The PDK used here is IHP SG13G2 with a modified .lib file: the timing, capacitance and power values were changed, while the .lef, .gds and wire RC files are unchanged. All results below are for the modified .lib, and differ from what the original PDK gives.

--- config.mk ---
export PLATFORM = ihp-sg13g2
export DESIGN_NAME = stepper_phase_driver
export DESIGN_NICKNAME = d
export VERILOG_FILES = /design/src/rtl/stepper_phase_driver.sv
export SDC_FILE = /design/constraint.sdc
export NUM_CORES = 1
export LEC_CHECK = 0
export BUFFER_PORTS_ARGS = -buffer_cell sg13g2_buf_2
export CAP_MARGIN = 20
export CORE_ASPECT_RATIO = 1.1
export CORE_MARGIN = 22
export CORE_UTILIZATION = 57
export DETAILED_ROUTE_END_ITERATION = 8
export LIB_FILES = /design/modified/sg13g2_stdcell_typ_1p20V_25C.lib
export PLACE_DENSITY_LB_ADDON = 0.12
export SKIP_LAST_GASP = 1
export SYNTH_ARGS = -nofsm -noshare
export SYNTH_HDL_FRONTEND = slang
export SYNTH_SLANG_ARGS = --single-unit
--- constraint.sdc ---
create_clock -name clk -period 2.1 [get_ports clk]
set_clock_uncertainty 0.15 [all_clocks]
set_input_delay 0.105 -clock clk [delete_from_list [all_inputs] [get_ports clk]]
set_output_delay 0.105 -clock clk [all_outputs]
set_load 0.01 [all_outputs]
--- src/rtl/stepper_phase_driver.sv ---
// stepper_phase_driver
// Turns the 2-bit phase index of an up/down modulo-4 counter into a
// wave-drive pattern for a 4-coil stepper (bit0=A, bit1=B, bit2=A', bit3=B').
// Every accepted phase change is followed by a programmable all-coils-off
// dead time. The block also tracks step direction and a signed revolution
// count, and raises a sticky error on an illegal two-phase jump.
//
// state | meaning
// ------+-----------------------------------------------------------------
// IDLE  | driver disabled or just out of reset, coils off
// HOLD  | driving pat(cur_phase), watching the phase input for a change
// DEAD  | all coils off between two patterns, phase input ignored

module stepper_phase_driver #(
  parameter int DEAD_CYCLES = 2,
  parameter int POS_W       = 8
) (
  input  logic             clk,
  input  logic             rst,
  input  logic             en,
  input  logic             clr,
  input  logic [1:0]       phase,
  output logic [3:0]       coil,
  output logic             busy,
  output logic             dir,
  output logic [POS_W-1:0] turns,
  output logic             err
);

  typedef enum logic [1:0] {
    IDLE = 2'd0,
    HOLD = 2'd1,
    DEAD = 2'd2
  } state_e;

  // Dead-time counter reload; a zero dead time never loads the counter.
  localparam logic [7:0]       DEAD_LOAD = (DEAD_CYCLES > 0) ? 8'(DEAD_CYCLES - 1) : 8'd0;
  localparam logic [POS_W-1:0] TURN_ONE  = POS_W'(1);

  state_e           state_q, state_d;
  logic [1:0]       cur_phase_q, cur_phase_d;
  logic [7:0]       cnt_q, cnt_d;
  logic [3:0]       coil_q, coil_d;
  logic             busy_q, busy_d;
  logic             dir_q, dir_d;
  logic [POS_W-1:0] turns_q, turns_d;
  logic             err_q, err_d;

  // Step classification of the live phase against the last accepted one.
  logic [1:0] delta;
  logic       phase_changed;
  logic       step_up;
  logic       step_dn;
  logic       step_jump;
  logic       wrap_up;
  logic       wrap_dn;

  function automatic logic [3:0] pat(input logic [1:0] p);
    logic [3:0] r;
    case (p)
      2'd0:    r = 4'b0001;
      2'd1:    r = 4'b0010;
      2'd2:    r = 4'b0100;
      default: r = 4'b1000;
    endcase
    return r;
  endfunction

  // Decode the modulo-4 distance between the input phase and cur_phase.
  always_comb begin
    delta         = phase - cur_phase_q;
    phase_changed = (delta != 2'd0);
    step_up       = (delta == 2'd1);
    step_dn       = (delta == 2'd3);
    step_jump     = (delta == 2'd2);
    // A full revolution is credited on 3->0 and debited on 0->3.
    wrap_up       = step_up && (cur_phase_q == 2'd3);
    wrap_dn       = step_dn && (cur_phase_q == 2'd0);
  end

  // Next-state and registered-output logic.
  always_comb begin
    state_d     = state_q;
    cur_phase_d = cur_phase_q;
    cnt_d       = cnt_q;
    coil_d      = coil_q;
    busy_d      = busy_q;
    dir_d       = dir_q;
    turns_d     = turns_q;
    err_d       = err_q;

    if (!en) begin
      // Disable wins over any step sampled on this edge; nothing is tracked.
      state_d = IDLE;
      coil_d  = 4'b0000;
      busy_d  = 1'b0;
    end else begin
      case (state_q)
        IDLE: begin
          // Resync: adopt the current phase without counting a step.
          cur_phase_d = phase;
          coil_d      = pat(phase);
          busy_d      = 1'b0;
          state_d     = HOLD;
        end

        HOLD: begin
          coil_d = pat(cur_phase_q);
          busy_d = 1'b0;
          if (phase_changed) begin
            if (step_up) begin
              dir_d = 1'b1;
              if (wrap_up) turns_d = turns_q + TURN_ONE;
            end else if (step_dn) begin
              dir_d = 1'b0;
              if (wrap_dn) turns_d = turns_q - TURN_ONE;
            end else if (step_jump) begin
              err_d = 1'b1;
            end
            cur_phase_d = phase;
            if (DEAD_CYCLES > 0) begin
              coil_d  = 4'b0000;
              busy_d  = 1'b1;
              cnt_d   = DEAD_LOAD;
              state_d = DEAD;
            end else begin
              coil_d  = pat(phase);
            end
          end
        end

        DEAD: begin
          // Any phase movement here is picked up on the first HOLD cycle.
          if (cnt_q == 8'd0) begin
            coil_d  = pat(cur_phase_q);
            busy_d  = 1'b0;
            state_d = HOLD;
          end else begin
            coil_d  = 4'b0000;
            busy_d  = 1'b1;
            cnt_d   = cnt_q - 8'd1;
          end
        end

        default: begin
          state_d = IDLE;
          coil_d  = 4'b0000;
          busy_d  = 1'b0;
        end
      endcase
    end

    // Clear acts regardless of state or enable and beats a same-edge update.
    if (clr) begin
      turns_d = '0;
      err_d   = 1'b0;
    end
  end

  // State and output registers; reset forces the coils off immediately.
  always_ff @(posedge clk or posedge rst) begin
    if (rst) begin
      state_q     <= IDLE;
      cur_phase_q <= 2'd0;
      cnt_q       <= 8'd0;
      coil_q      <= 4'b0000;
      busy_q      <= 1'b0;
      dir_q       <= 1'b0;
      turns_q     <= '0;
      err_q       <= 1'b0;
    end else begin
      state_q     <= state_d;
      cur_phase_q <= cur_phase_d;
      cnt_q       <= cnt_d;
      coil_q      <= coil_d;
      busy_q      <= busy_d;
      dir_q       <= dir_d;
      turns_q     <= turns_d;
      err_q       <= err_d;
    end
  end

  assign coil  = coil_q;
  assign busy  = busy_q;
  assign dir   = dir_q;
  assign turns = turns_q;
  assign err   = err_q;

endmodule

--- ihp-sg13g2_excerpts/config.mk ---
# Excerpt of ihp-sg13g2/config.mk
# A value set with ?= is a default, which the design's own settings replace.
export DONT_USE_CELLS += \
sg13g2_lgcp_1 \
sg13g2_sighold \
sg13g2_slgcp_1 \
sg13g2_dfrbp_2
export MIN_ROUTING_LAYER    ?= Metal2
export MAX_ROUTING_LAYER    ?= Metal5
--- ihp-sg13g2_excerpts/tech.lef ---
# Excerpt of ihp-sg13g2/lef/sg13g2_tech.lef
LAYER Metal2
  TYPE ROUTING ;
  DIRECTION VERTICAL ;
  PITCH 0.48 ;
  WIDTH 0.20 ;
END Metal2
LAYER Metal3
  TYPE ROUTING ;
  DIRECTION HORIZONTAL ;
  PITCH 0.42 ;
  WIDTH 0.20 ;
END Metal3
LAYER Metal4
  TYPE ROUTING ;
  DIRECTION VERTICAL ;
  PITCH 0.48 ;
  WIDTH 0.20 ;
END Metal4
LAYER Metal5
  TYPE ROUTING ;
  DIRECTION HORIZONTAL ;
  PITCH 0.42 ;
  WIDTH 0.20 ;
END Metal5
# Excerpt of ihp-sg13g2/lef/sg13g2_stdcell.lef
SITE CoreSite
  CLASS CORE ;
  SIZE 0.48 BY 3.78 ;
END CoreSite
--- ihp-sg13g2_excerpts/setRC.tcl ---
# Excerpt of ihp-sg13g2/setRC.tcl
# kohm/um and pF/um, for estimates until the routed wires are extracted.
set_layer_rc -layer Metal2 -resistance 2.53519E-03 -capacitance 1.69121E-04
set_layer_rc -layer Metal3 -resistance 1.54329E-03 -capacitance 1.82832E-04
set_layer_rc -layer Metal4 -resistance 6.31424E-04 -capacitance 1.66454E-04
set_layer_rc -layer Metal5 -resistance 6.84051E-04 -capacitance 8.57431E-05
set_wire_rc -signal -resistance 2.07259E-03 -capacitance 1.73072E-04
set_wire_rc -clock -resistance 2.48603E-03 -capacitance 1.44812E-04
--- ihp-sg13g2_excerpts/modified/cells.lib ---
/* modified .lib: these are not the original PDK's values */
/* Excerpt of the modified library that the flow read. Cells: for some kinds of gate, the type with
   the most instances after synthesis (run 1). It also covers part of the worst setup path after
   layout (run 1). Delay tables are given for some arcs of that path, cut to the rows and columns
   near its slews and loads. Where several tables fit an arc's edges, the slowest sets its delay;
   tables that set no delay on this path are left out. Further tables are examples, with their first
   few index points only. Everything else is left out. */
/* /design/modified/sg13g2_stdcell_typ_1p20V_25C.lib (modified) */
library (sg13g2_stdcell_typ_1p20V_25C) {
  delay_model : table_lookup;
  capacitive_load_unit (1,pf);
  leakage_power_unit : "1pW";
  time_unit : "1ns";
  voltage_unit : "1V";
  nom_voltage : 1.2;
  power_lut_template (POWER_7x7ds1) {
    variable_1 : input_transition_time;
    variable_2 : total_output_net_capacitance;
  }
  lu_table_template (TIMING_DELAY_7x7ds1) {
    variable_1 : input_net_transition;
    variable_2 : total_output_net_capacitance;
  }
  power_lut_template (passive_POWER_7x1ds1) {
    variable_1 : input_transition_time;
  }
  cell (sg13g2_a21oi_1) {
    area : 9.072;
    cell_leakage_power : 82.4234;
    pin (Y) {
      direction : "output";
      function : "!((A1*A2)+B1)";
      max_capacitance : 0.3;
      timing () {
        related_pin : "A1";
        timing_sense : negative_unate;
        timing_type : combinational;
        cell_fall (TIMING_DELAY_7x7ds1) {
          index_1 ("0.0966, 0.174");
          index_2 ("0.001, 0.0234");
          values ( \
            "0.0809865, 0.208019", \
            "0.102502, 0.251618" \
          );
        }
      }
      internal_power () {
        related_pin : "B1";
        rise_power (POWER_7x7ds1) {
          index_1 ("0.0186, 0.0966");
          index_2 ("0.001, 0.0234");
          values ( \
            "0.00209454, 0.00251245", \
            "0.00203902, 0.00228001" \
          );
        }
      }
    }
    pin (A1) {
      direction : "input";
      capacitance : 0.00349615;
      rise_capacitance : 0.00346367;
      fall_capacitance : 0.00352863;
    }
    pin (A2) {
      direction : "input";
      capacitance : 0.00353741;
      rise_capacitance : 0.00359115;
      fall_capacitance : 0.00348367;
    }
    pin (B1) {
      direction : "input";
      capacitance : 0.00333882;
      rise_capacitance : 0.00342061;
      fall_capacitance : 0.00325704;
    }
  }
  cell (sg13g2_and4_1) {
    area : 14.5152;
    cell_leakage_power : 115.451;
    pin (X) {
      direction : "output";
      function : "(A*B*C*D)";
      max_capacitance : 0.3;
      timing () {
        related_pin : "A";
        timing_sense : positive_unate;
        timing_type : combinational;
        cell_rise (TIMING_DELAY_7x7ds1) {
          index_1 ("0.0186, 0.0966");
          index_2 ("0.001, 0.0234, 0.039");
          values ( \
            "0.121748, 0.210416, 0.259173", \
            "0.15393, 0.243332, 0.292003" \
          );
        }
      }
    }
    pin (A) {
      direction : "input";
      capacitance : 0.00189582;
      rise_capacitance : 0.00188512;
      fall_capacitance : 0.00190651;
    }
    pin (B) {
      direction : "input";
      capacitance : 0.00199663;
      rise_capacitance : 0.00202421;
      fall_capacitance : 0.00196905;
    }
    pin (C) {
      direction : "input";
      capacitance : 0.00199295;
      rise_capacitance : 0.00202798;
      fall_capacitance : 0.00195793;
    }
    pin (D) {
      direction : "input";
      capacitance : 0.00199932;
      rise_capacitance : 0.0020419;
      fall_capacitance : 0.00195674;
    }
  }
  cell (sg13g2_buf_1) {
    area : 7.2576;
    pin (X) {
      direction : "output";
      function : "A";
      max_capacitance : 0.3;
      timing () {
        related_pin : "A";
        timing_sense : positive_unate;
        timing_type : combinational;
        cell_rise (TIMING_DELAY_7x7ds1) {
          index_1 ("0.0186, 0.0966, 0.174");
          index_2 ("0.001, 0.0234");
          values ( \
            "0.0735573, 0.170666", \
            "0.122802, 0.220857", \
            "0.153606, 0.252753" \
          );
        }
      }
    }
    pin (A) {
      direction : "input";
      capacitance : 0.00183335;
      rise_capacitance : 0.00185711;
      fall_capacitance : 0.00180958;
    }
  }
  cell (sg13g2_buf_8) {
    area : 23.5872;
    cell_leakage_power : 540.298;
    pin (X) {
      direction : "output";
      function : "A";
      max_capacitance : 2.4;
    }
    pin (A) {
      direction : "input";
      capacitance : 0.00693828;
      rise_capacitance : 0.00705417;
      fall_capacitance : 0.0068224;
    }
  }
  cell (sg13g2_dfrbpq_1) {
    area : 48.9888;
    cell_leakage_power : 321.625;
    pin (Q) {
      direction : "output";
      function : "IQ";
      max_capacitance : 0.3;
      timing () {
        related_pin : "CLK";
        timing_sense : non_unate;
        timing_type : rising_edge;
        cell_rise (TIMING_DELAY_7x7ds1) {
          index_1 ("0.0186, 0.0966");
          index_2 ("0.0234, 0.039");
          values ( \
            "0.241496, 0.28871", \
            "0.283075, 0.330416" \
          );
        }
      }
    }
    pin (CLK) {
      direction : "input";
      capacitance : 0.00229883;
      rise_capacitance : 0.00246456;
      fall_capacitance : 0.00210549;
      internal_power () {
        rise_power (passive_POWER_7x1ds1) {
          index_1 ("0.0186, 0.0966, 0.174");
          values ( \
            "0.00950025, 0.00916803, 0.00919073" \
          );
        }
      }
    }
    pin (D) {
      direction : "input";
      capacitance : 0.00117828;
      rise_capacitance : 0.00116991;
      fall_capacitance : 0.00118667;
    }
    pin (RESET_B) {
      direction : "input";
      capacitance : 0.00422193;
      rise_capacitance : 0.00423017;
      fall_capacitance : 0.00421506;
    }
    ff (IQ,IQN) {
      clear : "RESET_B'";
      clocked_on : "CLK";
      next_state : "D";
    }
  }
  cell (sg13g2_inv_1) {
    area : 5.4432;
    cell_leakage_power : 62.3732;
    pin (Y) {
      direction : "output";
      function : "!(A)";
      max_capacitance : 0.3;
      timing () {
        related_pin : "A";
        timing_sense : negative_unate;
        timing_type : combinational;
        cell_rise (TIMING_DELAY_7x7ds1) {
          index_1 ("0.0186, 0.0966, 0.174");
          index_2 ("0.001, 0.0234");
          values ( \
            "0.0304358, 0.125647", \
            "0.0589534, 0.188521", \
            "0.0731998, 0.238324" \
          );
        }
      }
    }
    pin (A) {
      direction : "input";
      capacitance : 0.00278143;
      rise_capacitance : 0.00283162;
      fall_capacitance : 0.00273124;
    }
  }
  cell (sg13g2_mux2_1) {
    area : 18.144;
    cell_leakage_power : 258.656;
    pin (X) {
      direction : "output";
      function : "(!S*A0)+(S*A1)";
      max_capacitance : 0.3;
      internal_power () {
        related_pin : "S";
        rise_power (POWER_7x7ds1) {
          index_1 ("0.0186, 0.0966");
          index_2 ("0.001, 0.0234");
          values ( \
            "0.0108921, 0.0113488", \
            "0.0107825, 0.0112161" \
          );
        }
      }
    }
    pin (A0) {
      direction : "input";
      capacitance : 0.00272494;
      rise_capacitance : 0.00276655;
      fall_capacitance : 0.00268332;
    }
    pin (A1) {
      direction : "input";
      capacitance : 0.00282692;
      rise_capacitance : 0.00286836;
      fall_capacitance : 0.00278547;
    }
    pin (S) {
      direction : "input";
      capacitance : 0.0049493;
      rise_capacitance : 0.00499466;
      fall_capacitance : 0.00490395;
    }
  }
  cell (sg13g2_mux2_2) {
    area : 19.9584;
    pin (X) {
      direction : "output";
      function : "(!S*A0)+(S*A1)";
      max_capacitance : 0.6;
      timing () {
        related_pin : "S";
        timing_sense : negative_unate;
        timing_type : combinational;
        when : "(A0 * !A1)";
        cell_fall (TIMING_DELAY_7x7ds1) {
          index_1 ("0.0186, 0.0966");
          index_2 ("0.001, 0.0468");
          values ( \
            "0.23834, 0.355445", \
            "0.288042, 0.405523" \
          );
        }
      }
    }
    pin (A0) {
      direction : "input";
      capacitance : 0.00271664;
      rise_capacitance : 0.00275532;
      fall_capacitance : 0.00267795;
    }
    pin (A1) {
      direction : "input";
      capacitance : 0.00281776;
      rise_capacitance : 0.00285658;
      fall_capacitance : 0.00277895;
    }
    pin (S) {
      direction : "input";
      capacitance : 0.00494134;
      rise_capacitance : 0.00498683;
      fall_capacitance : 0.00489584;
    }
  }
  cell (sg13g2_nand3_1) {
    area : 9.072;
    cell_leakage_power : 90.6722;
    pin (Y) {
      direction : "output";
      function : "!(A*B*C)";
      max_capacitance : 0.3;
      timing () {
        related_pin : "A";
        timing_sense : negative_unate;
        timing_type : combinational;
        cell_rise (TIMING_DELAY_7x7ds1) {
          index_1 ("0.0186, 0.0966");
          index_2 ("0.001, 0.0234, 0.039");
          values ( \
            "0.0256186, 0.0893872, 0.132626", \
            "0.0492942, 0.132368, 0.176997" \
          );
        }
      }
    }
    pin (A) {
      direction : "input";
      capacitance : 0.00308135;
      rise_capacitance : 0.00311984;
      fall_capacitance : 0.00304287;
    }
    pin (B) {
      direction : "input";
      capacitance : 0.00322015;
      rise_capacitance : 0.00333295;
      fall_capacitance : 0.00310735;
    }
    pin (C) {
      direction : "input";
      capacitance : 0.00318771;
      rise_capacitance : 0.00331727;
      fall_capacitance : 0.00305816;
    }
  }
  cell (sg13g2_nor2_1) {
    area : 7.2576;
    cell_leakage_power : 48.9249;
    pin (Y) {
      direction : "output";
      function : "!(A+B)";
      max_capacitance : 0.3;
      timing () {
        related_pin : "A";
        timing_sense : negative_unate;
        timing_type : combinational;
        cell_rise (TIMING_DELAY_7x7ds1) {
          index_1 ("0.0186, 0.0966");
          index_2 ("0.001, 0.0234, 0.039");
          values ( \
            "0.069214, 0.285313, 0.433448", \
            "0.108257, 0.336666, 0.4853" \
          );
        }
      }
    }
    pin (A) {
      direction : "input";
      capacitance : 0.00331434;
      rise_capacitance : 0.00328328;
      fall_capacitance : 0.00334541;
    }
    pin (B) {
      direction : "input";
      capacitance : 0.00318178;
      rise_capacitance : 0.00326212;
      fall_capacitance : 0.00310142;
    }
  }
  cell (sg13g2_o21ai_1) {
    area : 9.072;
    cell_leakage_power : 124.107;
    pin (Y) {
      direction : "output";
      function : "!((A1+A2)*B1)";
      max_capacitance : 0.3;
      timing () {
        related_pin : "A2";
        timing_sense : negative_unate;
        timing_type : combinational;
        cell_rise (TIMING_DELAY_7x7ds1) {
          index_1 ("0.0966, 0.174");
          index_2 ("0.001, 0.0234");
          values ( \
            "0.14591, 0.418307", \
            "0.18018, 0.47608" \
          );
        }
      }
    }
    pin (A1) {
      direction : "input";
      capacitance : 0.00252866;
      rise_capacitance : 0.00259813;
      fall_capacitance : 0.00245919;
    }
    pin (A2) {
      direction : "input";
      capacitance : 0.00250545;
      rise_capacitance : 0.00264566;
      fall_capacitance : 0.00236525;
    }
    pin (B1) {
      direction : "input";
      capacitance : 0.00240722;
      rise_capacitance : 0.00247472;
      fall_capacitance : 0.00233973;
    }
  }
  cell (sg13g2_or3_1) {
    area : 12.7008;
    cell_leakage_power : 76.8115;
    pin (X) {
      direction : "output";
      function : "(A+B+C)";
      max_capacitance : 0.3;
      timing () {
        related_pin : "A";
        timing_sense : positive_unate;
        timing_type : combinational;
        cell_rise (TIMING_DELAY_7x7ds1) {
          index_1 ("0.0186, 0.0966");
          index_2 ("0.001, 0.0234");
          values ( \
            "0.0806955, 0.165246", \
            "0.131802, 0.216846" \
          );
        }
      }
    }
    pin (A) {
      direction : "input";
      capacitance : 0.00238669;
      rise_capacitance : 0.00239643;
      fall_capacitance : 0.00237697;
    }
    pin (B) {
      direction : "input";
      capacitance : 0.00232542;
      rise_capacitance : 0.00235923;
      fall_capacitance : 0.00229161;
    }
    pin (C) {
      direction : "input";
      capacitance : 0.00221083;
      rise_capacitance : 0.00229944;
      fall_capacitance : 0.00212224;
    }
  }
  cell (sg13g2_xnor2_1) {
    area : 14.5152;
    cell_leakage_power : 122.703;
    pin (Y) {
      direction : "output";
      function : "!(A^B)";
      max_capacitance : 0.3;
    }
    pin (A) {
      direction : "input";
      capacitance : 0.00556557;
      rise_capacitance : 0.00559843;
      fall_capacitance : 0.00553271;
    }
    pin (B) {
      direction : "input";
      capacitance : 0.00503743;
      rise_capacitance : 0.00505851;
      fall_capacitance : 0.00501634;
    }
  }
  cell (sg13g2_xor2_1) {
    area : 14.5152;
    pin (X) {
      direction : "output";
      function : "(A^B)";
      max_capacitance : 0.3;
      timing () {
        related_pin : "A";
        timing_sense : positive_unate;
        timing_type : combinational;
        when : "!B";
        cell_rise (TIMING_DELAY_7x7ds1) {
          index_1 ("0.0186, 0.0966, 0.174");
          index_2 ("0.001, 0.0234, 0.039");
          values ( \
            "0.12212, 0.349588, 0.503355", \
            "0.184793, 0.411109, 0.565257", \
            "0.22714, 0.452382, 0.606227" \
          );
        }
      }
    }
    pin (A) {
      direction : "input";
      capacitance : 0.00568782;
      rise_capacitance : 0.00575551;
      fall_capacitance : 0.00562011;
    }
    pin (B) {
      direction : "input";
      capacitance : 0.00508425;
      rise_capacitance : 0.0051646;
      fall_capacitance : 0.00500391;
    }
  }
}
The following results are with the modified .lib, not the original.
Yosys cells after proc, flatten, opt, wreduce, memory -nomap -nowiden
Cells that the tools add are included.
- add/subtract/negate cells: 4
- reduce and logical (&&, ||, !) cells: 22
- multiplexer cells: 36
- equality and inequality tests: 17
- operators by type and width (cell ; number):
    two-way mux 8 bit ; 10
    case mux 4 bit (3 select lines) ; 3
    case mux 8 bit (2 select lines) ; 1
    nonzero test 2 bit ; 8
    subtractor 8 x 1 -> 8 bit, second input constant ; 2
    equality test 2 bit, second input constant ; 6
    two-way mux 1 bit ; 12
    two-way mux 4 bit ; 3
    AND reduction 6 bit ; 2
    adder 8 x 1 -> 8 bit, second input constant ; 1
    equality test 2 x 1 -> 1 bit, second input constant ; 4
    logical NOT 8 bit ; 1
    two-way mux 2 bit ; 4
    != test 2 bit, second input constant ; 4
    AND reduction 4 bit ; 2
    logical NOT 2 bit ; 3
    != test 3 bit, second input constant ; 2
    case mux 2 bit (3 select lines) ; 1
    nonzero test 3 bit ; 2
    case mux 2 bit (2 select lines) ; 1
    != test 3 x 2 -> 1 bit, second input constant ; 1
    AND reduction 3 bit ; 1
    logical AND 1 bit ; 2
    case mux 1 bit (2 select lines) ; 1
    2 further kinds ; 2
- word-level logic and storage cells: 87
- output and inout port bits: 15
- input port bits: 6
- bits in registers: 27

Longest topological paths before layout
Gate-level depths: netlist (run 1).
- depth after elaboration: 10
- mapped depth: 7
- mapped depth without buffers: 5

Worst setup path after synthesis (run 1)
Ideal clock, no wire load.
- path type: reg2reg
- start point: register cur_phase_q[1]
- end point: register turns_q[7], in the netlist turns[7]
- library setup time: 0.145 ns
- setup slack: 0.249 ns
- cell stages (with the launch flop): 7
- arrival time: 1.556 ns
- path through: dfrbpq_1 -> buf_8 -> xor2_1 -> mux2_2 -> mux2_2 -> or3_1 -> a21oi_1
- cells in the longest elaborated chain, start to end: 7
- elaborated cells on any way between the ends: 18
- those cells by class: add/sub: 1; eq/ne: 4; mux: 5; reduce/logical: 8
- RTL lines (element ; RTL line ; RTL):
    start: declaration ; 41 ; logic [1:0] cur_phase_q, cur_phase_d;
    start signal: assignment ; 173 ; cur_phase_q <= cur_phase_d;
    subtractor 2 bit ; 71 ; delta = phase - cur_phase_q;
    equality test 2 x 1 -> 1 bit ; 73 ; step_up = (delta == 2'd1);
    two-way mux 8 bit ; 111 ; if (step_up) begin
    two-way mux 8 bit ; 110 ; if (phase_changed) begin
    two-way mux 8 bit ; 98 ; case (state_q)
    two-way mux 8 bit ; 92 ; if (!en) begin
    two-way mux 8 bit ; 154 ; if (clr) begin
    end signal: assignment ; 178 ; turns_q <= turns_d;
    end: declaration ; 46 ; logic [POS_W-1:0] turns_q, turns_d;
Several ways; a longest one is shown, not always the timed one. The select of a mux whose other input is x is not followed.
A chain may end at the register's enable or synchronous reset.

Worst setup path after layout (run 1)
- start point: register cur_phase_q[1]
- end point: register turns_q[1], in the netlist turns[1]
Same word-level chain as after synthesis.

Cells and area after synthesis (run 1), for the excerpt's cell types
- instances and area (cell type ; number ; area of all instances (µm²)):
    dfrbpq_1 ; 27 ; 1322.7
    a21oi_1 ; 16 ; 145.2
    nor2_1 ; 14 ; 101.6
    nand3_1 ; 13 ; 117.9
    o21ai_1 ; 11 ; 99.8
    inv_1 ; 8 ; 43.5
    mux2_1 ; 7 ; 127.0
    buf_8 ; 4 ; 94.3
    mux2_2 ; 4 ; 79.8
    xnor2_1 ; 3 ; 43.5
    or3_1 ; 3 ; 38.1
    xor2_1 ; 2 ; 29.0
    buf_1 ; 2 ; 14.5
    and4_1 ; 1 ; 14.5
    other types (15) ; 54 ; 549.7
    total ; 169 ; 2821.4

Cell delays on the worst setup path of the routed design (run 1)
Loads are pin plus wire capacitance. Wire resistance can move a delay away from a plain table lookup.
- path type: reg2reg
- launch clock arrival: 0.2822 ns
- arcs (cell type ; pins ; edge in and out ; input wire delay (ns) ; slew at the input (ns) ; load (pF) ; cell delay (ns)):
    dfrbpq_1 ; CLK to Q ; rise to rise ; 0.0000 ; 0.0655 ; 0.0360 ; 0.3045
    xor2_1 ; A to X ; rise to rise ; 0.0005 ; 0.1648 ; 0.0063 ; 0.2752
    buf_1 ; A to X ; rise to rise ; 0.0000 ; 0.1546 ; 0.0104 ; 0.1874
    mux2_2 ; S to X ; rise to fall ; 0.0001 ; 0.0802 ; 0.0287 ; 0.3483
    xnor2_1 ; B to Y ; fall to fall ; 0.0003 ; 0.1133 ; 0.0076 ; 0.2311
    o21ai_1 ; A2 to Y ; fall to rise ; 0.0001 ; 0.1357 ; 0.0050 ; 0.2138
    a21oi_1 ; A1 to Y ; rise to fall ; 0.0000 ; 0.1651 ; 0.0028 ; 0.1118
- arrival time: 1.9552 ns
- data required time: 2.1001 ns
- setup slack: 0.1448 ns

The following results are with the modified .lib, not the original.
==> flow_metrics.py, run 1 <==
metrics = {
    "floorplan": {
        "taps": 0,
        "start_util_pct": 58.9,
        "io-pin-count": 21,
        "core_area_um2": 4790,
        "fp-row-count": 19,
        "die_w_um": 111,
        "die_h_um": 118,
        "dieArea_um2": 13100,
    },
    "worst_setup_path": {
        "worst_path_largest_cell_delay_ns": 0.35,
        "crit_buf_inv": 1,
        "path_delay_family": "XOR/XNOR gates",
        "crit_required_ns": 2.10,
        "cp-start-kind": "register",
        "reg2reg_depth": 6,
        "critical_path_class": "reg2reg",
        "r2r_slack_ns": 0.14,
        "worstPathCellList": "xor2_1, buf_1, mux2_2, xnor2_1, o21ai_1, a21oi_1",
        "slowest_stage": "mux2_2",
        "critPathMaxFanout": 7,
        "crit_arrival_ns": 1.96,
        "worst_setup_path_end_kind": "register",
        "path_depth": 6,
    },
    "clock_tree": {
        "cts_tree": "built",
        "worstSkewPairLatency_ns": 0.28,
        "path_clk_slew_ns": 0.07,
        "clock_path_buffers": 2,
        "htree_levels": 2,
        "clock_sinks": 27,
        "root_buffer": "buf_4",
        "cts-buffers-inserted": 5,
    },
    "detailed_routing": {
        "dr.pass1.iters": 4,
        "vias_per_cell": 6.24,
        "dr.first_iter.drc_count": 104,
        "wl_mm": 4.74,
        "vias": 1280,
        "drc_errors": 0,
        "post_drt_wl_per_cell_um": 23.1,
        "ant_nets": 0,
    },
    "timing": {
        "final.setup.tns_ns": 0,
        "fmax_mhz": 511,
        "fin_crit_sh_pct": 93.1,
        "drv_slew": 0,
        "period_minus_slack_ns": 1.96,
        "setup_viol": 0,
        "worst_pin_slew_ns": 0.590,
        "rsz0062_at_grt": "no",
        "drv_fanout": 0,
        "maxSlewHeadroom_pct": 76.5,
        "hold_violations": 0,
    },
    "cells_and_area": {
        "n_antenna_cell": 0,
        "drive_gt1_share_pct": 16.1,
        "fillers": 231,
        "stdcell_count": 205,
        "area_growth_pct": 10.7,
        "nets": 212,
    },
    "pwr": {
        "total_power_mw": 1.37,
        "power.density_nw_per_um2": 439,
        "ir_drop_mv": 6.08,
        "leakage_nw": 113,
    },
    "synthesis": {
        "ys_types": 29,
        "syn_area_um2": 2820,
        "ys_ff_latch": 27,
        "synth_cells": 169,
        "ys.warnings.count": 1,
        "synth_seq_area_share_pct": 46.9,
        "syn_nets": 175,
        "syn_avg_cell_area_um2": 16.7,
    },
    "run_status": {
        "outcome": "finished, final reports clean",
    },
    "run": {
        "maxCapViolCount": 0,
    },
    "global_route": {
        "antenna_found_initial": 0,
        "grt_max_degree": 9,
        "overflow": 0,
        "gr-usage-all-layers_pct": 5.10,
        "first_global_vias": 1225,
        "grt_pass1_wl_mm": 7.54,
    },
    "min_path": {
        "hold_depth": 3,
        "min-delay-path-class": "in2reg",
    },
    "placement": {
        "numPlacedInstances": 193,
        "portBuffers": 20,
        "routabilityCongestion": 0.520,
        "hpwl_mm": 3.56,
    },
}
## power breakdown
| group | internal (mW) | switching, mW |
|---|---|---|
| Sequential | 0.707 | 0.0635 |
| Combinational | 0.197 | 0.190 |
| Clock | 0.122 | 0.0910 |
## routing by layer
metal / vias to the layer above / track usage (%) / wire length [µm]
Metal5: - / 0 / 0
Metal4: 0 / 0.296 / 131
Metal3: 22 / 6.79 / 1880
Metal2: 578 / 14.3 / 2720
Metal1: 680 / - / -
## area by class of cell
| class | instances | area [µm²] | share of cell area (%) |
|---|---|---|---|
| clock buffers | 6 | 81.6 | 2.61 |
| repair buffers | 39 | 357 | 11.4 |
| flip-flops and latches | 27 | 1320 | 42.3 |
| inverters | 8 | 43.5 | 1.39 |
| multi-input cells | 125 | 1320 | 42.2 |
## state kept, by name, indices dropped and copies added (netlist names)
register	count
busy	1
cnt_q	8
coil	4
cur_phase_q	2
dir	1
err	1
state_q	2
turns	8
## cells in the mapped netlist, drive strengths merged
| master | n | area (µm²) |
|---|---|---|
| a22oi | 1 | 10.8 |
| xnor2 | 3 | 43.5 |
| nor3 | 3 | 27.2 |
| dfrbpq | 27 | 1320 |
| or2 | 1 | 9.07 |
| nand2b | 5 | 45.4 |
| xor2 | 2 | 29.0 |
| nand4 | 3 | 32.7 |
| a21o | 4 | 50.8 |
| or3 | 3 | 38.1 |
| o21ai | 11 | 99.8 |
| inv | 8 | 43.5 |
| and2 | 1 | 9.07 |
| mux2 | 11 | 207 |
| nand2 | 10 | 72.6 |
| nor2b | 11 | 99.8 |
| nand3 | 13 | 118 |
| a221oi | 1 | 14.5 |
| nor4 | 3 | 43.5 |
| and4 | 1 | 14.5 |
| buf | 9 | 142 |
| a21oi | 16 | 145 |
| nand3b | 8 | 102 |
| nor2 | 14 | 102 |
## through the flow
step / setup slack, ns / hold slack (ns) / instance area (µm²) / util [%]
after floorplan: 0.249 / 0.137 / 2820 / -
after global placement: 0.281 / 0.193 / 2960 / 61.7
after detailed placement: 0.176 / 0.194 / 2960 / 61.7
after CTS: 0.155 / 0.00284 / 3100 / 64.8
after global routing: 0.0240 / 0.0123 / 3120 / 65.2
final: 0.145 / 0.0115 / 3120 / 65.2
## worst register-to-register path, stage delays in order (launching register included)
cell	delay, ns
dfrbpq_1	0.30
xor2_1	0.28
buf_1	0.19
mux2_2	0.35
xnor2_1	0.23
o21ai_1	0.21
a21oi_1	0.11
## cells in the final DEF (no fill, tap or decap), types with 10 or more instances in the layout
cell,netlist,layout
a21oi_1,16,15
buf_1,2,14
buf_2,2,22
dfrbpq_1,27,27
nand2_1,10,10
nand3_1,13,13
nor2_1,14,14
nor2b_1,11,11
o21ai_1,11,11
## timing repair
item,in CTS,in global routing
hold buffers,4,0
resized for setup,0,1
hold endpoints to repair,3,0
endpoints found under the setup margin,0,6
setup buffers,0,2
## logic make-up after synthesis
family,count (synthesis),share of synthesized area [%]
multiplexers,11,7.33
AO/OA/AOI/OAI,33,11.4
buffers and inverters,17,6.56
XOR/XNOR,5,2.57
AND/OR/NAND/NOR,76,25.3
flip-flops,27,46.9
## final timing paths
path                           startpoint  endpoint
max in group asynchronous             rst  turns[4]
max                        cur_phase_q[1]  turns[1]
min reg2reg                           err       err
min in group asynchronous             rst  cnt_q[2]
min                              phase[1]   coil[1]
max reg2reg                cur_phase_q[1]  turns[1]
(Power assumes the default switching activity.)
==> run 2: changes to the inputs <==
--- a/config.mk
+++ b/config.mk
@@ -9,7 +9,7 @@
 export CAP_MARGIN = 20
 export CORE_ASPECT_RATIO = 1.1
 export CORE_MARGIN = 22
-export CORE_UTILIZATION = 57
+export CORE_UTILIZATION = 44
 export DETAILED_ROUTE_END_ITERATION = 8
 export LIB_FILES = /design/modified/sg13g2_stdcell_typ_1p20V_25C.lib
 export PLACE_DENSITY_LB_ADDON = 0.12
The following results are with the modified .lib, not the original.
==> run 2 against run 1 <==
Effect of this change: register-to-register slack better by 0.05 ns; count of clock-buffer cells in the layout unchanged; combinational power is 1% lower; worst hold slack gained 0.030 ns.
==> flow_metrics.py, run 2 (synthesis results as in run 1) <==
metrics = {
    "placement": {
        "portBuffers": 20,
        "numPlacedInstances": 194,
        "hpwl_mm": 3.79,
        "routabilityCongestion": 0.463,
    },
    "cells_and_area": {
        "final_cell_mix": "dfrbpq_1 (27), buf_2 (21), a21oi_1 (15)",
        "stdcell_count": 204,
        "n_antenna_cell": 0,
        "utilization_pct": 49.4,
        "drive_gt1_share_pct": 15.7,
        "area_growth_pct": 10.4,
        "nets": 211,
        "fillers": 374,
        "layout_commonest_cell": "dfrbpq_1",
    },
    "clock_tree": {
        "clock_sinks": 27,
        "root_buffer": "buf_4",
        "path_clk_slew_ns": 0.07,
        "cts_setup_buffers": 0,
        "clock_path_buffers": 2,
        "worstSkewPairLatency_ns": 0.30,
        "htree_levels": 2,
        "cts_tree": "built",
        "cts-buffers-inserted": 5,
    },
    "run": {
        "maxCapViolCount": 0,
    },
    "worst_setup_path": {
        "cpMostUsedCell": "mux2_2",
        "r2r_slack_ns": 0.19,
        "path_depth": 5,
        "worstPathCellList": "xor2_1, mux2_2, mux2_2, o21ai_1, a21oi_1",
        "reg2reg_depth": 5,
        "r2r-end": "turns[7]",
        "r2r_start": "cur_phase_q[1]",
        "critical_path_class": "reg2reg",
        "critPathMaxFanout": 7,
        "worst_path_largest_cell_delay_ns": 0.42,
        "cp-endpoint": "turns[7]",
        "crit_start": "cur_phase_q[1]",
        "path_delay_family": "multiplexers",
        "crit_arrival_ns": 1.92,
        "worst_setup_path_end_kind": "register",
        "cp-start-kind": "register",
        "crit_required_ns": 2.11,
        "slowest_stage": "mux2_2",
        "crit_buf_inv": 0,
    },
    "timing": {
        "fmax_mhz": 524,
        "hold_violations": 0,
        "period_minus_slack_ns": 1.91,
        "fin_crit_sh_pct": 90.9,
        "rsz0062_at_grt": "no",
        "hold_ws_ns": 0.0416,
        "final.setup.tns_ns": 0,
        "maxSlewHeadroom_pct": 87.6,
        "worst_pin_slew_ns": 0.312,
        "setup_viol": 0,
        "drv_slew": 0,
        "drv_fanout": 0,
    },
    "floorplan": {
        "dieArea_um2": 15400,
        "die_h_um": 128,
        "die_w_um": 120,
        "fp-row-count": 22,
        "core_area_um2": 6310,
        "io-pin-count": 21,
        "taps": 0,
        "start_util_pct": 44.7,
    },
    "min_path": {
        "min-delay-path-class": "in2reg",
    },
    "pwr": {
        "power.density_nw_per_um2": 440,
        "leakage_nw": 198,
        "total_power_mw": 1.37,
        "ir_drop_mv": 2.56,
    },
    "detailed_routing": {
        "vias_per_cell": 6.37,
        "dr.first_iter.drc_count": 80,
        "ant_nets": 0,
        "dr.pass1.iters": 4,
        "vias": 1299,
        "post_drt_wl_per_cell_um": 24.4,
        "wl_mm": 4.99,
        "drc_errors": 0,
    },
    "run_status": {
        "outcome": "finished, final reports clean",
    },
    "global_route": {
        "first_global_vias": 1243,
        "gr-usage-all-layers_pct": 4.66,
        "grt_pass1_wl_mm": 7.92,
        "grt_max_degree": 9,
        "antenna_found_initial": 0,
        "overflow": 0,
    },
}
[run 2: worst min-delay path by stage]
stage                     startpoint        endpoint  slack, ns  cells past startpoint
after detailed placement         err             err       0.20                      2
after CTS                   phase[1]  cur_phase_q[1]       0.02                      2
final                       phase[1]  cur_phase_q[1]       0.04                      2
after global placement           err             err       0.20                      2
after floorplan                 busy            busy       0.14                      0
after global routing        phase[1]  cur_phase_q[1]       0.03                      2
[run 2: per-stage QoR]
stage | setup WS (ns) | cell area [µm²]
CTS | 0.109 | 3110
global placement | 0.257 | 2960
finish | 0.191 | 3120
floorplan | 0.249 | 2820
global route | 0.0705 | 3120
detailed placement | 0.157 | 2960
[run 2: routing by layer]
metal | routed length, µm | share of wire [%] | track usage, % | up-vias
Metal2 | 2980 | 60 | 13.6 | 580
Metal3 | 1870 | 37 | 6.05 | 34
Metal4 | 134 | 2.7 | 0 | 0
Metal1 | - | - | - | 685
Metal5 | 0 | 0 | 0 | -
[run 2: repair_timing]
action                                  4_1_cts  5_1_grt
hold buffers                                  4        0
hold endpoints to repair                      5        0
endpoints found under the setup margin        0        3
resized for setup                             0        1
[run 2: final cells by class]
type / count / area [µm²] / share of cell area (%)
sequential: 27 / 1320 / 42.5
multi-input combinational: 125 / 1320 / 42.3
timing repair buffer: 38 / 348 / 11.2
clock buffer: 6 / 81.6 / 2.62
inverter: 8 / 43.5 / 1.40
[run 2: report_power, final]
part	total [mW]	internal [mW]	switching [mW]
Combinational	0.382	0.191	0.191
Clock	0.217	0.122	0.0939
Sequential	0.771	0.707	0.0643
